===== src/rtl/mem_pkg.sv =====
// Shared data-memory types for the MEM-stage store path.
// Entry layout for the posted-write buffer plus the byte-lane merge used on drain.
package mem_pkg;
   localparam int DM_AW = 10;
   localparam int BE_W  = 4;

   typedef struct packed {
      logic [DM_AW-1:0] addr;
      logic [31:0]      data;
      logic [BE_W-1:0]  be;
   } sb_entry_t;

   // Take the enabled bytes from new_w, keep the rest of old_w.
   function automatic logic [31:0] byte_merge(input logic [31:0]     old_w,
                                              input logic [31:0]     new_w,
                                              input logic [BE_W-1:0] be);
      logic [31:0] r;
      r = old_w;
      for (int k = 0; k < BE_W; k++)
         if (be[k]) r[8*k +: 8] = new_w[8*k +: 8];
      return r;
   endfunction
endpackage


===== src/rtl/sb_forward.sv =====
// Store-to-load forwarding: per byte lane, pick the youngest valid buffered
// store hitting ld_addr with that byte enabled, else fall back to memory.
module sb_forward
   import mem_pkg::*;
#(
   parameter  int DEPTH = 4,
   parameter  int AW    = 10,
   localparam int PW    = $clog2(DEPTH)
) (
   input  sb_entry_t [DEPTH-1:0] ent,
   input  logic [DEPTH-1:0]      valid,
   input  logic [PW-1:0]         head,
   input  logic [AW-1:0]         ld_addr,
   input  logic [31:0]           dm_rdata,
   output logic [31:0]           ld_data
);
   logic [DEPTH-1:0] hit;

   for (genvar i = 0; i < DEPTH; i++) begin : g_hit
      assign hit[i] = valid[i] && (ent[i].addr == DM_AW'(ld_addr));
   end

   // Walk oldest -> youngest so the last hit wins.
   for (genvar k = 0; k < BE_W; k++) begin : g_lane
      logic [7:0] b;
      always_comb begin
         logic [PW-1:0] idx;
         idx = '0;
         b   = dm_rdata[8*k +: 8];
         for (int i = 0; i < DEPTH; i++) begin
            idx = head + PW'(i);
            if (hit[idx] && ent[idx].be[k]) b = ent[idx].data[8*k +: 8];
         end
      end
      assign ld_data[8*k +: 8] = b;
   end
endmodule


===== src/rtl/dm_store_buffer.sv =====
// Posted-write store buffer in front of the single-port data memory.
// Stores enter in one cycle; entries drain read-merge-write whenever no load holds the port.
module dm_store_buffer
   import mem_pkg::*;
#(
   parameter int DEPTH = 4,
   parameter int AW    = 10
) (
   input  logic                       clk,
   input  logic                       reset,
   input  logic                       st_valid,
   input  logic [AW-1:0]              st_addr,
   input  logic [31:0]                st_data,
   input  logic [3:0]                 st_be,
   output logic                       st_ready,
   input  logic                       ld_valid,
   input  logic [AW-1:0]              ld_addr,
   output logic [31:0]                ld_data,
   output logic [AW-1:0]              dm_a,
   output logic [31:0]                dm_wdata,
   output logic                       dm_we,
   input  logic [31:0]                dm_rdata,
   output logic [$clog2(DEPTH+1)-1:0] count,
   output logic                       empty
);
   localparam int PW = $clog2(DEPTH);
   localparam int CW = $clog2(DEPTH+1);

   sb_entry_t [DEPTH-1:0] ent;
   sb_entry_t             hd;
   logic [PW-1:0]         head, tail;
   logic [DEPTH-1:0]      valid;
   logic                  accept, drain;

   assign empty    = (count == '0);
   assign st_ready = (count != CW'(DEPTH));
   assign accept   = st_valid && st_ready;
   assign drain    = !empty && !ld_valid && !reset;
   assign hd       = ent[head];

   // A load owns the port; otherwise it points at the head entry.
   assign dm_a     = ld_valid ? ld_addr : AW'(hd.addr);
   assign dm_we    = drain;
   assign dm_wdata = byte_merge(dm_rdata, hd.data, hd.be);

   always_ff @(posedge clk) begin
      if (reset) begin
         head  <= '0;
         tail  <= '0;
         count <= '0;
      end else begin
         if (accept) tail <= tail + 1'b1;
         if (drain)  head <= head + 1'b1;
         count <= count + CW'(accept) - CW'(drain);
      end
   end

   // Payload needs no reset; occupancy is tracked by head/count.
   always_ff @(posedge clk) begin
      if (!reset && accept) ent[tail] <= '{addr: DM_AW'(st_addr), data: st_data, be: st_be};
   end

   // Entry j is live when its distance from head is below count.
   for (genvar j = 0; j < DEPTH; j++) begin : g_valid
      logic [PW-1:0] off;
      assign off      = PW'(j) - head;
      assign valid[j] = CW'(off) < count;
   end

   sb_forward #(.DEPTH(DEPTH), .AW(AW)) u_fwd (
      .ent      (ent),
      .valid    (valid),
      .head     (head),
      .ld_addr  (ld_addr),
      .dm_rdata (dm_rdata),
      .ld_data  (ld_data)
   );
endmodule


===== config.mk =====
export PLATFORM = ihp-sg13g2
export DESIGN_NAME = dm_store_buffer
export DESIGN_NICKNAME = d
export VERILOG_FILES = /design/src/rtl/mem_pkg.sv /design/src/rtl/sb_forward.sv /design/src/rtl/dm_store_buffer.sv
export SDC_FILE = /design/constraint.sdc
export NUM_CORES = 1
export LEC_CHECK = 0
export BUFFER_PORTS_ARGS = -buffer_cell sg13g2_buf_1
export CAP_MARGIN = 0
export CORE_MARGIN = 25
export CORE_UTILIZATION = 55
export DETAILED_ROUTE_END_ITERATION = 7
export PLACE_DENSITY_LB_ADDON = 0.2
export SYNTH_ARGS = -nofsm -noshare
export SYNTH_HDL_FRONTEND = slang
export SYNTH_SLANG_ARGS = --single-unit

===== constraint.sdc =====
create_clock -name clk -period 3.3 [get_ports clk]
set_input_delay 0.33 -clock clk [delete_from_list [all_inputs] [get_ports clk]]
set_output_delay 0.33 -clock clk [all_outputs]
set_load 0.01 [all_outputs]

Yosys cells after proc, flatten, opt, wreduce, memory -nomap -nowiden
Index checks and enable logic that the tools add are counted.
{"block": "totals", "input_bits": 92, "ff_bits": 191}
{"block": "op_classes", "n_addsub": 10, "magnitude_cmp": 10, "n_reduce_logical": 29, "mux": 40, "n_eq_ne": 5}
{"operator": "$bmux W46 S2", "n": 4}
{"operator": "$bwmux W184", "n": 1}
{"operator": "$mux W8", "n": 20}
{"operator": "$mux W36", "n": 3}
{"operator": "$demux W46 S2", "n": 1}
{"operator": "$mux W46", "n": 2}
{"operator": "$eq A10 B10 Y1", "n": 4}
{"operator": "$logic_and A1 B1 Y1", "n": 25}
{"operator": "$lt A2 B3 Y1 const B", "n": 5}
{"operator": "$lt A2 B3 Y1", "n": 4}
{"operator": "$mux W10", "n": 1}
{"operator": "$bmux W1 S2", "n": 4}
{"operator": "$add A2 B1 Y2 const B", "n": 2}
{"operator": "$add A2 B2 Y2 const B", "n": 2}
{"operator": "$mux W1", "n": 4}
{"operator": "$sub A1 B2 Y2 const A", "n": 2}
{"operator": "$sub A2 B2 Y2 const A", "n": 2}
{"operator": "$add A3 B1 Y3", "n": 1}
{"operator": "$logic_not A1 Y1", "n": 3}
{"operator": "$logic_not A3 Y1", "n": 1}
{"operator": "$ne A3 B3 Y1 const B", "n": 1}
{"operator": "$sub A3 B1 Y3", "n": 1}
{"operator": "$ge A2 B1 Y1 const B", "n": 1}

Longest topological paths before layout
Gate-level depths: netlist of run 1.
{"block": "depth", "word_depth": 10, "ltp_mapped": 14, "mapped_depth_nobuf": 8}

Hierarchy
Synthesis of run 1 repeated with hierarchy kept, for this count alone.
{"block": "unflattened", "hier_cells": 1404, "area_unflattened_um2": 26847.3}
{"mod": "dm_store_buffer", "cells_each": 566, "n_inst": 1, "area_each_um2": 16801.3, "seq_area_each_um2": 9356.9}
{"mod": "sb_forward", "cells_each": 838, "n_inst": 1, "area_each_um2": 10046.0, "seq_area_each_um2": 0.0}

Least setup slack after synthesis of run 1
No wires, ideal clock.
{"block": "synth_timing", "path_type": "in2out", "from": "in ld_addr[2]", "to": "out ld_data[24]", "stages": 11, "path_buffers": 3, "arrival_time_ns": 1.691, "required_ns": 2.970, "path_slack_ns": 1.279, "cell_sequence": "buf_4 -> xor2_1 -> nor4_2 -> and4_1 -> buf_4 -> a221oi_1 -> or3_1 -> buf_8 -> a221oi_1 -> nor3_2 -> or3_1"}
{"block": "synth_via", "elab_chain_len": 9}
{"item": "from (decl)", "line": "dm_store_buffer.sv:17", "source": "input logic [AW-1:0] ld_addr,"}
{"item": "$eq A10 B10 Y1", "line": "sb_forward.sv:20", "source": "assign hit[i] = valid[i] && (ent[i].addr == DM_AW'(ld_addr));"}
{"item": "$logic_and A1 B1 Y1", "line": "sb_forward.sv:20"}
{"item": "$bmux W1 S2", "line": "sb_forward.sv:32", "source": "if (hit[idx] && ent[idx].be[k]) b = ent[idx].data[8*k +: 8];"}
{"item": "$mux W1 (not written as such)", "line": "sb_forward.sv:32"}
{"item": "$logic_and A1 B1 Y1", "line": "sb_forward.sv:32"}
{"item": "$mux W8 (3 in series)", "line": "sb_forward.sv:32"}
{"item": "$mux W8 *", "line": "sb_forward.sv:32"}
{"item": "to (decl)", "line": "dm_store_buffer.sv:18", "source": "output logic [31:0] ld_data,"}
Every way passes the cells marked *; elsewhere a longest branch is shown, timed or not. The select of a mux whose other input is x is not followed.

Worst setup path after layout of run 1
{"block": "layout_timing", "from": "reg head[0]", "to": "out ld_data[14]"}
{"block": "layout_via", "elab_chain_len": 10}
{"item": "from (decl)", "line": "dm_store_buffer.sv:31", "source": "logic [PW-1:0] head, tail;"}
{"item": "from (signal assigned)", "line": "dm_store_buffer.sv:53", "source": "if (drain) head <= head + 1'b1;"}
{"item": "$sub A1 B2 Y2 or $sub A2 B2 Y2 (tied branches)", "line": "dm_store_buffer.sv:66", "source": "assign off = PW'(j) - head;"}
{"item": "$lt A2 B3 Y1", "line": "dm_store_buffer.sv:67", "source": "assign valid[j] = CW'(off) < count;"}
{"item": "$logic_and A1 B1 Y1", "line": "sb_forward.sv:20"}
{"item": "$bmux W1 S2", "line": "sb_forward.sv:32"}
{"item": "$mux W1 (not written as such)", "line": "sb_forward.sv:32"}
{"item": "$logic_and A1 B1 Y1", "line": "sb_forward.sv:32"}
{"item": "$mux W8 (3 in series)", "line": "sb_forward.sv:32"}
{"item": "$mux W8 *", "line": "sb_forward.sv:32"}
Marked as above.

==> key figures, run 1 <==
Status
  – Status: complete, but fails checks
  – Violated checks: fanout limit

Final layout
  – Final Instance Area: ~28000 um2
  – Commonest non-fill, non-tap cell in the layout: buf_1
  – Nets: 1867
  – Fraction of layout cells with a size suffix above 1: between 4 and 5%
  – Fill count: 2298
  – Antenna fix cells: 0
  – Non-filler cells, final: ~1800
  – Area growth syn-to-layout: 12.61%
  – Most frequent cells in the layout: buf_1 (301), mux2_1 (295), dfrbpq_1 (191), tiehi (191), o21ai_1 (124)

Power
  – Gate power share: 33.9%
  – Pint: about 0.0073 W
  – Leak: ~1200 nW
  – Clock Power Share: between 20% and 30%
  – Worst VDD drop: between 8000 and 9000 uV
  – Power per Cell Area: approximately 360 nW/um2
  – Pwr Total: approximately 0.010 W
  – Net Sw Frac: ~27%
  – Reg power frac: between 40 and 50%
  – Net Sw Power: roughly 0.0028 W

Logic synthesis
  – #FFs+latches synth: 191
  – Syn. warnings: 1
  – Synthesized area: about 25000 um2
  – Library cells used by synthesis: 38
  – Register area share after synthesis: 37.06%
  – Avg Inst Size Synth: ~18 um2
  – Mapped Cells: around 1400

STA
  – Final Cycle Share: between 90% and 100%
  – Max-fanout violation count: 1
  – Slew @ Worst Pin: approximately 560 ps
  – Setup ws final: 235.0 ps
  – Final Critical Period: 3065 ps
  – Worst slew margin: between 70 and 80%
  – Final hold vios: 0
  – Setup TNS: 0 ps
  – Count of final setup violators: 0
  – RSZ-0062 raised after global routing: false
  – Pins Over Slew Limit: 0
  – Clk_skew: roughly 4.7 ps
  – Max Clk Rate: about 330 MHz

Placement
  – # port buffers: between 150 and 200
  – Final HPWL from detailed placement: ~42 mm
  – Worst slack at placement: roughly 410 ps
  – Placed insts: around 1700
  – DP Area: roughly 27000 um2
  – GPL Wtd Cong: ~0.55

Floorplanning
  – Core area: ~45000 um2
  – Initial Util: a little under three fifths
  – Io pins: roughly 170
  – Rows: 56
  – Die height: 264.3 um
  – Die width: 264.3 um
  – Die ar.: 69840 um2
  – Tap Count: 0

Clock tree
  – CTS tree: built
  – H-tree depth: 5
  – Root Buffer: buf_8
  – Num CTS Buffers: 49
  – Max clock buf depth: 3
  – Num Clock Sinks: between 150 and 200
  – Worst skew pair latency: 380 ps
  – Clock transition at path regs: roughly 30 ps

Route
  – Number of vias per cell: around 6.2
  – 1st-pass router iterations: 5
  – Residual DRC: 0
  – DR iter-0 viols: 595
  – DR WL/cell: between 30 and 40 um
  – Drt total wl: 53.52 mm
  – Via Count: roughly 11000
  – Final ANT Viol Nets: 0

Setup path
  – CP endpoint: ld_data[14]
  – Reg2reg end: ent[134]
  – Crit end category: primary output
  – Worst EP arrival: between 2000 and 3000 ps
  – CP Launch Type: flip-flop
  – Reg-to-reg startpoint: count[0]
  – Setup crit start: head[0]
  – Reg2Reg Setup Slack: just over 1000 ps
  – Register-to-Register Path Depth: 10
  – WS Path Type: reg2out
  – CP Data Required Time: slightly below 3000 ps
  – CP max FO: 8

Global routing
  – Largest net degree at the start of global routing: 17
  – First-pass GRT wire length: between 80 and 90 mm
  – Total grt overflow: 0
  – Gr usage total: 10.02%
  – Initial antenna violation count: 0
  – Vias in the first global route: 11460

Min path
  – Hold Crit Class: in2reg

Run
  – Max_cap viols: 0
==> critical path, stage by stage (launching register included) <==
cell and delay, ps:
dfrbpq_1 210, buf_1 230, o21ai_1 130, or2_1 150
a21oi_1 170, buf_1 160, nand4_1 330, mux2_1 210
a22oi_1 410, a21o_1 180, o21ai_1 70, buf_1 120
==> state kept, by name, summed over array words and instances, names as in the netlist <==
signal / flops
ent: 184
count: 3
head: 2
tail: 2
==> layout make-up <==
class	instances	area [um2]	share of cell area, %
sequential	191	9357	32.91
inverter	26	143.3	0.5041
tie	191	1386	4.875
clock buffer	49	1504	5.290
multi-input combinational	1009	13790	48.51
timing repair buffer	307	2244	7.893
clock inverter	1	5.443	0.01914
==> cell families (layout without fill, tap and decap cells) <==
logic type / after synthesis / after routing / synth area share (%)
buffers and inverters: 183 / 383 / 8.300
XOR/XNOR: 47 / 47 / 2.702
flip-flops: 191 / 191 / 37.06
AO/OA/AOI/OAI: 279 / 279 / 11.50
other: 1 / 191 / 0.02874
AND/OR/NAND/NOR: 342 / 342 / 12.27
multiplexers: 341 / 341 / 28.14
==> routing by layer <==
layer	wire length [um]	track usage, %
Metal5	3	0
Metal4	1772	0.2738
Metal3	24390	16.29
Metal2	27360	24.35
==> Yosys cell counts <==
master	count	area [um2]
nor3_2	8	130.6
a22oi_1	28	303.8
o21ai_1	124	1125
buf_8	26	613.3
mux4_1	46	1753
or2_1	4	36.29
or4_1	3	43.55
nor2_1	48	348.4
buf_16	3	136.1
mux2_1	295	5352
nor4_2	5	108.9
nor4_1	10	108.9
a21o_1	35	444.5
nand2b_1	6	54.43
xnor2_1	12	174.2
and2_1	75	680.4
a21oi_2	2	29.03
xor2_1	35	508.0
inv_2	1	7.258
a21oi_1	56	508.0
nand4_1	10	108.9
or3_1	8	101.6
tiehi	1	7.258
buf_4	29	420.9
nor3_1	10	90.72
inv_1	25	136.1
nor2b_1	19	172.4
a21o_2	1	14.52
nor2_2	1	10.89
dfrbpq_1	191	9357
nand2_1	107	776.6
buf_2	35	317.5
a221oi_1	33	479.0
nand2_2	7	76.20
buf_1	64	464.5
nand3_1	6	54.43
and4_1	3	43.55
and3_1	12	152.4
==> power by group through the flow <==
| stage | clock network (W) | logic (W) | registers (W) |
|---|---|---|---|
| 3_5_place_dp | 0 | 0.00340 | 0.00452 |
| 2_1_floorplan | 0 | 0.00286 | 0.00434 |
| 5_1_grt | 0.00231 | 0.00374 | 0.00457 |
| 4_1_cts | 0.00221 | 0.00342 | 0.00450 |
| 3_3_place_gp | 0 | 0.00335 | 0.00449 |
| 6_report | 0.00218 | 0.00343 | 0.00450 |
==> through the flow <==
stage               utilization, %  hold WS [ps]
floorplan                        -         297.8
global placement             59.54         319.1
detailed placement           59.54         322.6
CTS                          62.88         145.0
global route                 62.89         159.0
finish                       62.89         165.8
==> worst min path at each step <==
stage	endpoint	depth (start not counted)	start
after floorplan	ent[3]	2	ent[3]
after global routing	ent[52]	2	st_data[2]
final	ent[49]	3	st_be[3]
after global placement	ent[20]	1	ent[20]
after CTS	ent[49]	3	st_be[3]
after detailed placement	ent[26]	1	ent[26]
==> what timing repair did <==
action,in CTS,in global routing
endpoints found under the setup margin,0,27
setup buffers,0,0
hold buffers,0,0
resized for setup,0,1
Note: power is estimated with default switching activity, not from simulation.
==> run 2, diff against run 1 <==
==> constraint.sdc (replaced) <==
create_clock -name clk -period 3.3 [get_ports clk]
set_input_delay 0.33 -clock clk [delete_from_list [all_inputs] [get_ports clk]]
set_output_delay 0.33 -clock clk [all_outputs]
set_load 0.02 [all_outputs]
==> run 2 against run 1 <==
Against the previous run: the run still ends with fanout limit unresolved; cell count is the same; count of clock-buffer cells in the layout is the same; highest routed layer unchanged; via count grew 0.46%; worst setup slack lost 23 ps; flip-flop and latch count is the same; global-route usage grew 0.058 points.
==> key figures, run 2 (same netlist as run 1, synthesis figures left out) <==
Placement
  – Final HPWL from detailed placement: 42.09 mm (was 42.17 mm)
  – Placed insts: 1719 (was 1724)
  – GPL Wtd Cong: 0.5565 (was 0.5533)
  – # port buffers: 171 (unchanged)

Run
  – Max_cap viols: 0 (unchanged)

Floorplanning
  – Io pins: 172 (unchanged)
  – Die height: 264.3 um (unchanged)
  – Initial Util: 55.85% (unchanged)
  – Rows: 56 (unchanged)
  – Tap Count: 0 (unchanged)
  – Die ar.: 69840 um2 (unchanged)
  – Core area: 45210 um2 (unchanged)
  – Die width: 264.3 um (unchanged)

Min path
  – Hold Crit Class: in2reg (unchanged)

Global routing
  – Metal3 usage: 16.41% (was 16.29%)
  – First-pass GRT wire length: 82.27 mm (was 81.40 mm)
  – GR Util Metal2: 24.43% (was 24.35%)
  – Vias in the first global route: 11570 (was 11460)
  – Initial antenna violation count: 0 (unchanged)
  – Largest net degree at the start of global routing: 17 (unchanged)
  – Layer with the highest usage: Metal2 (unchanged)
  – Total grt overflow: 0 (unchanged)
  – Gr usage total: 10.08% (was 10.02%)
  – Metal4 usage: 0.3049% (was 0.2738%)

Setup path
  – CP peak stage delay: 320 ps (was 410 ps)
  – Worst EP arrival: 2760 ps (was 2740 ps)
  – Crit path buffers/inverters: 4 (was 3)
  – Most common cell on crit path: buf_1 (unchanged)
  – Crit end category: primary output (unchanged)
  – CP top delay family: buffers and inverters (was compound AO/OA/AOI/OAI gates)
  – CP Cell Sequence: buf_1 > nand3_1 > a22oi_1 > and4_1 > a221oi_1 > nor2_1 > buf_2 > buf_1 > a221oi_1 > o21ai_1 > buf_1 (was buf_1 > o21ai_1 > or2_1 > a21oi_1 > buf_1 > nand4_1 > mux2_1 > a22oi_1 > a21o_1 > o21ai_1 > buf_1)
  – CP max FO: 8 (unchanged)
  – CP Launch Type: flip-flop (unchanged)
  – WS Path Type: reg2out (unchanged)
  – CP Data Required Time: 2970 ps (about the same)
  – Critical Path Slowest Stage Cell: and4_1 (was a22oi_1)

STA
  – Final Cycle Share: 93.57% (was 92.88%)
  – Slew @ Worst Pin: 641.8 ps (was 556.6 ps)
  – Worst slew margin: 74.40% (was 77.80%)
  – Pins Over Slew Limit: 0 (unchanged)
  – Count of final setup violators: 0 (unchanged)
  – Clk_skew: 10.29 ps (was 4.742 ps)
  – Max Clk Rate: 323.8 MHz (was 326.3 MHz)
  – Final hold vios: 0 (unchanged)
  – Final Critical Period: 3088 ps (was 3065 ps)
  – Max-fanout violation count: 1 (unchanged)
  – RSZ-0062 raised after global routing: false (unchanged)
  – Setup TNS: 0 ps (unchanged)

Clock tree
  – H-tree depth: 5 (unchanged)
  – Num Clock Sinks: 191 (unchanged)
  – CTS tree: built (unchanged)
  – Max clock buf depth: 3 (unchanged)
  – Worst skew pair latency: 380 ps (about the same)
  – Hold buffers post-CTS: 0 (unchanged)
  – Num CTS Buffers: 49 (unchanged)
  – Root Buffer: buf_8 (unchanged)
  – Clock transition at path regs: 30 ps (about the same)

Route
  – WL Metal3: 24.26 mm (was 24.39 mm)
  – Drt total wl: 53.54 mm (was 53.52 mm)
  – DR iter-0 viols: 688 (was 595)
  – DR WL/cell: 30.18 um (was 30.17 um)
  – Metal2 wire length: 27.35 mm (was 27.36 mm)
  – Via Count: 11140 (was 11080)
  – 1st-pass router iterations: 5 (unchanged)
  – Residual DRC: 0 (unchanged)
  – Number of vias per cell: 6.277 (was 6.248)
  – Final ANT Viol Nets: 0 (unchanged)
  – WL Metal4: 1.848 mm (was 1.772 mm)

Power
  – Power per Cell Area: 359.7 nW/um2 (was 355.6 nW/um2)
  – Worst VDD drop: 10040 uV (was 8462 uV)
  – Leak: 1215 nW (was 1210 nW)

Final layout
  – Area growth syn-to-layout: 12.65% (was 12.61%)
  – Most frequent cells in the layout: mux2_1 (295), buf_1 (293), dfrbpq_1 (191), tiehi (191), o21ai_1 (124) (was buf_1 (301), mux2_1 (295), dfrbpq_1 (191), tiehi (191), o21ai_1 (124))
  – Fill count: 2278 (was 2298)
  – Non-filler cells, final: 1774 (unchanged)
  – Commonest non-fill, non-tap cell in the layout: mux2_1 (was buf_1)
  – Biggest regs: ent x184, count x3 (unchanged)
  – Largest Register: ent (unchanged)
  – Nets: 1867 (unchanged)
  – Largest register FFs: 184 (unchanged)
  – Antenna fix cells: 0 (unchanged)
  – Fraction of layout cells with a size suffix above 1: 4.961% (was 4.566%)

Status
  – Status: complete, but fails checks (unchanged)
  – Violated checks: fanout limit (unchanged)
## run 2: metrics by stage
stage / area [um2] / setup WS [ps] / total power (W) / utilization, % / hold slack [ps]
6_report: 28450 / 212.1 / 0.01023 / 62.91 / 174.3
5_1_grt: 28450 / 7.801 / 0.01074 / 62.91 / 155.2
4_1_cts: 28400 / 79.44 / 0.01025 / 62.82 / 147.4
3_5_place_dp: 26890 / 431.8 / 0.008051 / 59.48 / 322.1
3_3_place_gp: 26890 / 488.7 / 0.007961 / 59.48 / 319.5
2_1_floorplan: 26630 / 1246 / 0.007318 / - / 297.8
## run 2: path summary, 6_finish.rpt
path,startpoint,to,slack [ps],cells past startpoint
hold / removal,st_be[3],ent[3],170,3
setup reg to reg,count[0],ent[123],1030,10
setup / recovery,head[0],ld_data[0],210,11
hold reg to reg,ent[14],ent[14],330,1
## run 2: what timing repair did
| action | CTS | global route |
|---|---|---|
| endpoints found under the setup margin | 0 | 16 |
| gates resized for setup | 0 | 2 |
| endpoints found under the hold margin | 0 | 0 |
| setup buffers | 0 | 5 |
## run 2: worst register-to-register path: cells and delay by family (launching register included)
family                 cells  stage delay, ps
buffers and inverters      3             670
DFF                        1             230
muxes                      1             190
and+or+nand+nor            6            1070
## run 2: per-layer routing
metal / part of all wire (%) / vias to the layer above
Metal3: 45 / 294
Metal1: - / 5744
Metal5: 0.17 / -
Metal2: 51 / 5089
Metal4: 3.5 / 8
## run 2: report_power, final
part	switching [W]	internal [W]
logic	0.00172	0.00183
clock network	0.000743	0.00144
registers	0.000420	0.00408
total	0.00288	0.00735
## run 2: layout make-up
type,instances,area [um2],share of cell area (%)
multi-input cells,1009,13790,48.48
clock buffers,49,1504,5.288
inverters,26,143.3,0.5039
repair buffers,307,2259,7.941
clock inverters,1,5.443,0.01914
flip-flops and latches,191,9357,32.89
tie cells,191,1386,4.873
==> run 3, diff against run 2 <==
--- a/config.mk
+++ b/config.mk
@@ -7,10 +7,13 @@
 export LEC_CHECK = 0
 export BUFFER_PORTS_ARGS = -buffer_cell sg13g2_buf_1
 export CAP_MARGIN = 0
+export CELL_PAD_IN_SITES_DETAIL_PLACEMENT = 1
+export CELL_PAD_IN_SITES_GLOBAL_PLACEMENT = 1
 export CORE_MARGIN = 25
-export CORE_UTILIZATION = 55
+export CORE_UTILIZATION = 53
 export DETAILED_ROUTE_END_ITERATION = 7
 export PLACE_DENSITY_LB_ADDON = 0.2
+export REMOVE_ABC_BUFFERS = 1
 export SYNTH_ARGS = -nofsm -noshare
 export SYNTH_HDL_FRONTEND = slang
 export SYNTH_SLANG_ARGS = --single-unit
==> run 3 against run 2 <==
Against the previous run: the run still ends with fanout limit unresolved; clock power about the same; clock skew decreased by 6.0 ps; count of clock-buffer cells in the layout unchanged; register-to-register slack got worse by 40 ps; global-route usage increased by 0.48 points; non-clock buffer count decreased by 5; power increased by 1.0%; fmax decreased by 1.1%.
==> key figures, run 3 (same netlist as run 1, synthesis figures left out) <==
STA
  – Max-fanout violation count: 1 (unchanged)
  – Clk_skew: 4.258 ps (was 10.29 ps)
  – Slew @ Worst Pin: 563.5 ps (was 641.8 ps)
  – Final Cycle Share: 94.57% (was 93.57%)
  – RSZ-0062 raised after global routing: false (unchanged)
  – Hold Slack: 174.1 ps (was 174.3 ps)
  – Worst slew margin: 77.53% (was 74.40%)
  – Count of final setup violators: 0 (unchanged)
  – Final Critical Period: 3121 ps (was 3088 ps)
  – Max Clk Rate: 320.4 MHz (was 323.8 MHz)
  – Setup ws final: 179.3 ps (was 212.1 ps)
  – Final hold vios: 0 (unchanged)
  – Pins Over Slew Limit: 0 (unchanged)

Clock tree
  – Max clock buf depth: 3 (unchanged)
  – CTS tree: built (unchanged)
  – Root Buffer: buf_8 (unchanged)
  – Clock transition at path regs: 30 ps (about the same)
  – H-tree depth: 5 (unchanged)
  – Worst skew pair latency: 370 ps (was 380 ps)
  – Num Clock Sinks: 191 (unchanged)
  – Num CTS Buffers: 49 (unchanged)

Placement
  – GPL Wtd Cong: 0.5665 (was 0.5565)
  – DP Area: 26870 um2 (was 26890 um2)
  – Worst slack at placement: 347.4 ps (was 431.8 ps)
  – Placed insts: 1718 (was 1719)
  – # port buffers: 171 (unchanged)
  – Final HPWL from detailed placement: 44.89 mm (was 42.09 mm)

Final layout
  – Final core utilization: 60.66% (was 62.91%)
  – Largest Register: ent (unchanged)
  – Register area: 9357 um2 (unchanged)
  – Largest register FFs: 184 (unchanged)
  – Biggest regs: ent x184, count x3 (unchanged)
  – Final Instance Area: 28420 um2 (was 28450 um2)
  – Commonest non-fill, non-tap cell in the layout: mux2_1 (unchanged)
  – Non-filler cells, final: 1769 (was 1774)
  – Nets: 1862 (was 1867)
  – Antenna fix cells: 0 (unchanged)
  – Fraction of layout cells with a size suffix above 1: 4.862% (was 4.961%)
  – Area growth syn-to-layout: 12.54% (was 12.65%)
  – Fill count: 3005 (was 2278)
  – Most frequent cells in the layout: mux2_1 (295), buf_1 (291), dfrbpq_1 (191), tiehi (191), o21ai_1 (124) (was mux2_1 (295), buf_1 (293), dfrbpq_1 (191), tiehi (191), o21ai_1 (124))
  – Multi-input logic area: 13790 um2 (about the same)

Route
  – 1st-pass router iterations: 4 (was 5)
  – Final ANT Viol Nets: 0 (unchanged)
  – Number of vias per cell: 6.386 (was 6.277)
  – DR iter-0 viols: 621 (was 688)
  – Via Count: 11300 (was 11140)
  – Drt total wl: 58.99 mm (was 53.54 mm)
  – Residual DRC: 0 (unchanged)
  – DR WL/cell: 33.35 um (was 30.18 um)

Floorplanning
  – Die width: 268.3 um (was 264.3 um)
  – Core area: 46850 um2 (was 45210 um2)
  – Initial Util: 53.90% (was 55.85%)
  – Die ar.: 71970 um2 (was 69840 um2)
  – Io pins: 172 (unchanged)
  – Rows: 57 (was 56)
  – Tap Count: 0 (unchanged)
  – Die height: 268.3 um (was 264.3 um)

Global routing
  – Total grt overflow: 0 (unchanged)
  – Gr usage total: 10.56% (was 10.08%)
  – First-pass GRT wire length: 89.35 mm (was 82.27 mm)
  – Largest net degree at the start of global routing: 17 (unchanged)
  – Vias in the first global route: 12100 (was 11570)
  – Initial antenna violation count: 0 (unchanged)

Power
  – Pint: 0.007354 W (was 0.007349 W)
  – Worst VDD drop: 10890 uV (was 10040 uV)
  – Gate power share: 35.1% (was 34.7%)
  – Net Sw Frac: 28.86% (was 28.17%)
  – Reg power frac: 43.7% (was 44.0%)
  – Net Sw Power: 0.002983 W (was 0.002882 W)
  – Clock Power Share: 21.2% (was 21.3%)
  – Leak: 1142 nW (was 1215 nW)
  – Power per Cell Area: 363.8 nW/um2 (was 359.7 nW/um2)

Setup path
  – Critical Path Slowest Stage Cell: buf_1 (was and4_1)
  – CP max FO: 8 (unchanged)
  – WS Path Type: reg2out (unchanged)
  – Crit end category: primary output (unchanged)
  – CP Cell Sequence: buf_2 > buf_1 > buf_1 > buf_1 > buf_1 > mux4_1 > and2_1 > a221oi_1 > nor3_2 > or3_1 > buf_1 (was buf_1 > nand3_1 > a22oi_1 > and4_1 > a221oi_1 > nor2_1 > buf_2 > buf_1 > a221oi_1 > o21ai_1 > buf_1)
  – Worst EP arrival: 2790 ps (was 2760 ps)
  – CP Launch Type: flip-flop (unchanged)
  – Most common cell on crit path: buf_1 (unchanged)
  – CP Data Required Time: 2970 ps (about the same)
  – CP peak stage delay: 310 ps (was 320 ps)

Status
  – Status: complete, but fails checks (unchanged)
  – Violated checks: fanout limit (unchanged)

Run
  – Max_cap viols: 0 (unchanged)

Min path
  – Hold Crit Class: in2reg (unchanged)
==> run 3: cell type report <==
type / instances / share of cell area, %
repair buffers: 302 / 7.834
clock buffers: 49 / 5.293
inverters: 26 / 0.5044
tie cells: 191 / 4.878
multi-input cells: 1009 / 48.54
flip-flops and latches: 191 / 32.93
clock inverters: 1 / 0.01915
==> run 3: per-stage QoR <==
step	total power [W]	TNS (ps)
3_5_place_dp	0.008109	0
6_report	0.01034	0
5_1_grt	0.01082	0
3_3_place_gp	0.007980	0
2_1_floorplan	0.007708	-190510
4_1_cts	0.01035	0
==> run 3: power by group through the flow <==
stage	logic (W)	clock network, W	registers, W
2_1_floorplan	0.00314	0	0.00457
3_3_place_gp	0.00348	0	0.00450
3_5_place_dp	0.00358	0	0.00453
4_1_cts	0.00362	0.00221	0.00452
5_1_grt	0.00392	0.00231	0.00459
6_report	0.00363	0.00219	0.00451
==> run 3: worst max-delay path: cells and delay by family, from the launching register on <==
kind,cells,cell delay [ps]
buf+inv,6,1360
compound gates,1,170
simple gates,3,340
flops,1,250
mux,1,290
==> run 3: timing repair <==
action,in CTS,in global routing
setup endpoints to repair,0,26
hold buffers,0,0
gates resized for setup,0,4
setup buffers,0,1
==> run 3: final timing paths <==
check                              start          end  slack, ps  cells after the start
worst max register to register  count[0]      ent[77]        990                     10
worst max-delay path             head[0]  ld_data[25]        180                     11
worst min-delay path            st_be[3]      ent[49]        170                      3
worst min register to register  ent[149]     ent[149]        330                      1
==> run 3: layer usage <==
| metal | vias up | GRT usage (%) | routed length (um) |
|---|---|---|---|
| Metal1 | 5738 | - | - |
| Metal4 | 2 | 0.3212 | 1315 |
| Metal5 | - | 0 | 2 |
| Metal3 | 177 | 15.94 | 25070 |
| Metal2 | 5379 | 27.15 | 32610 |
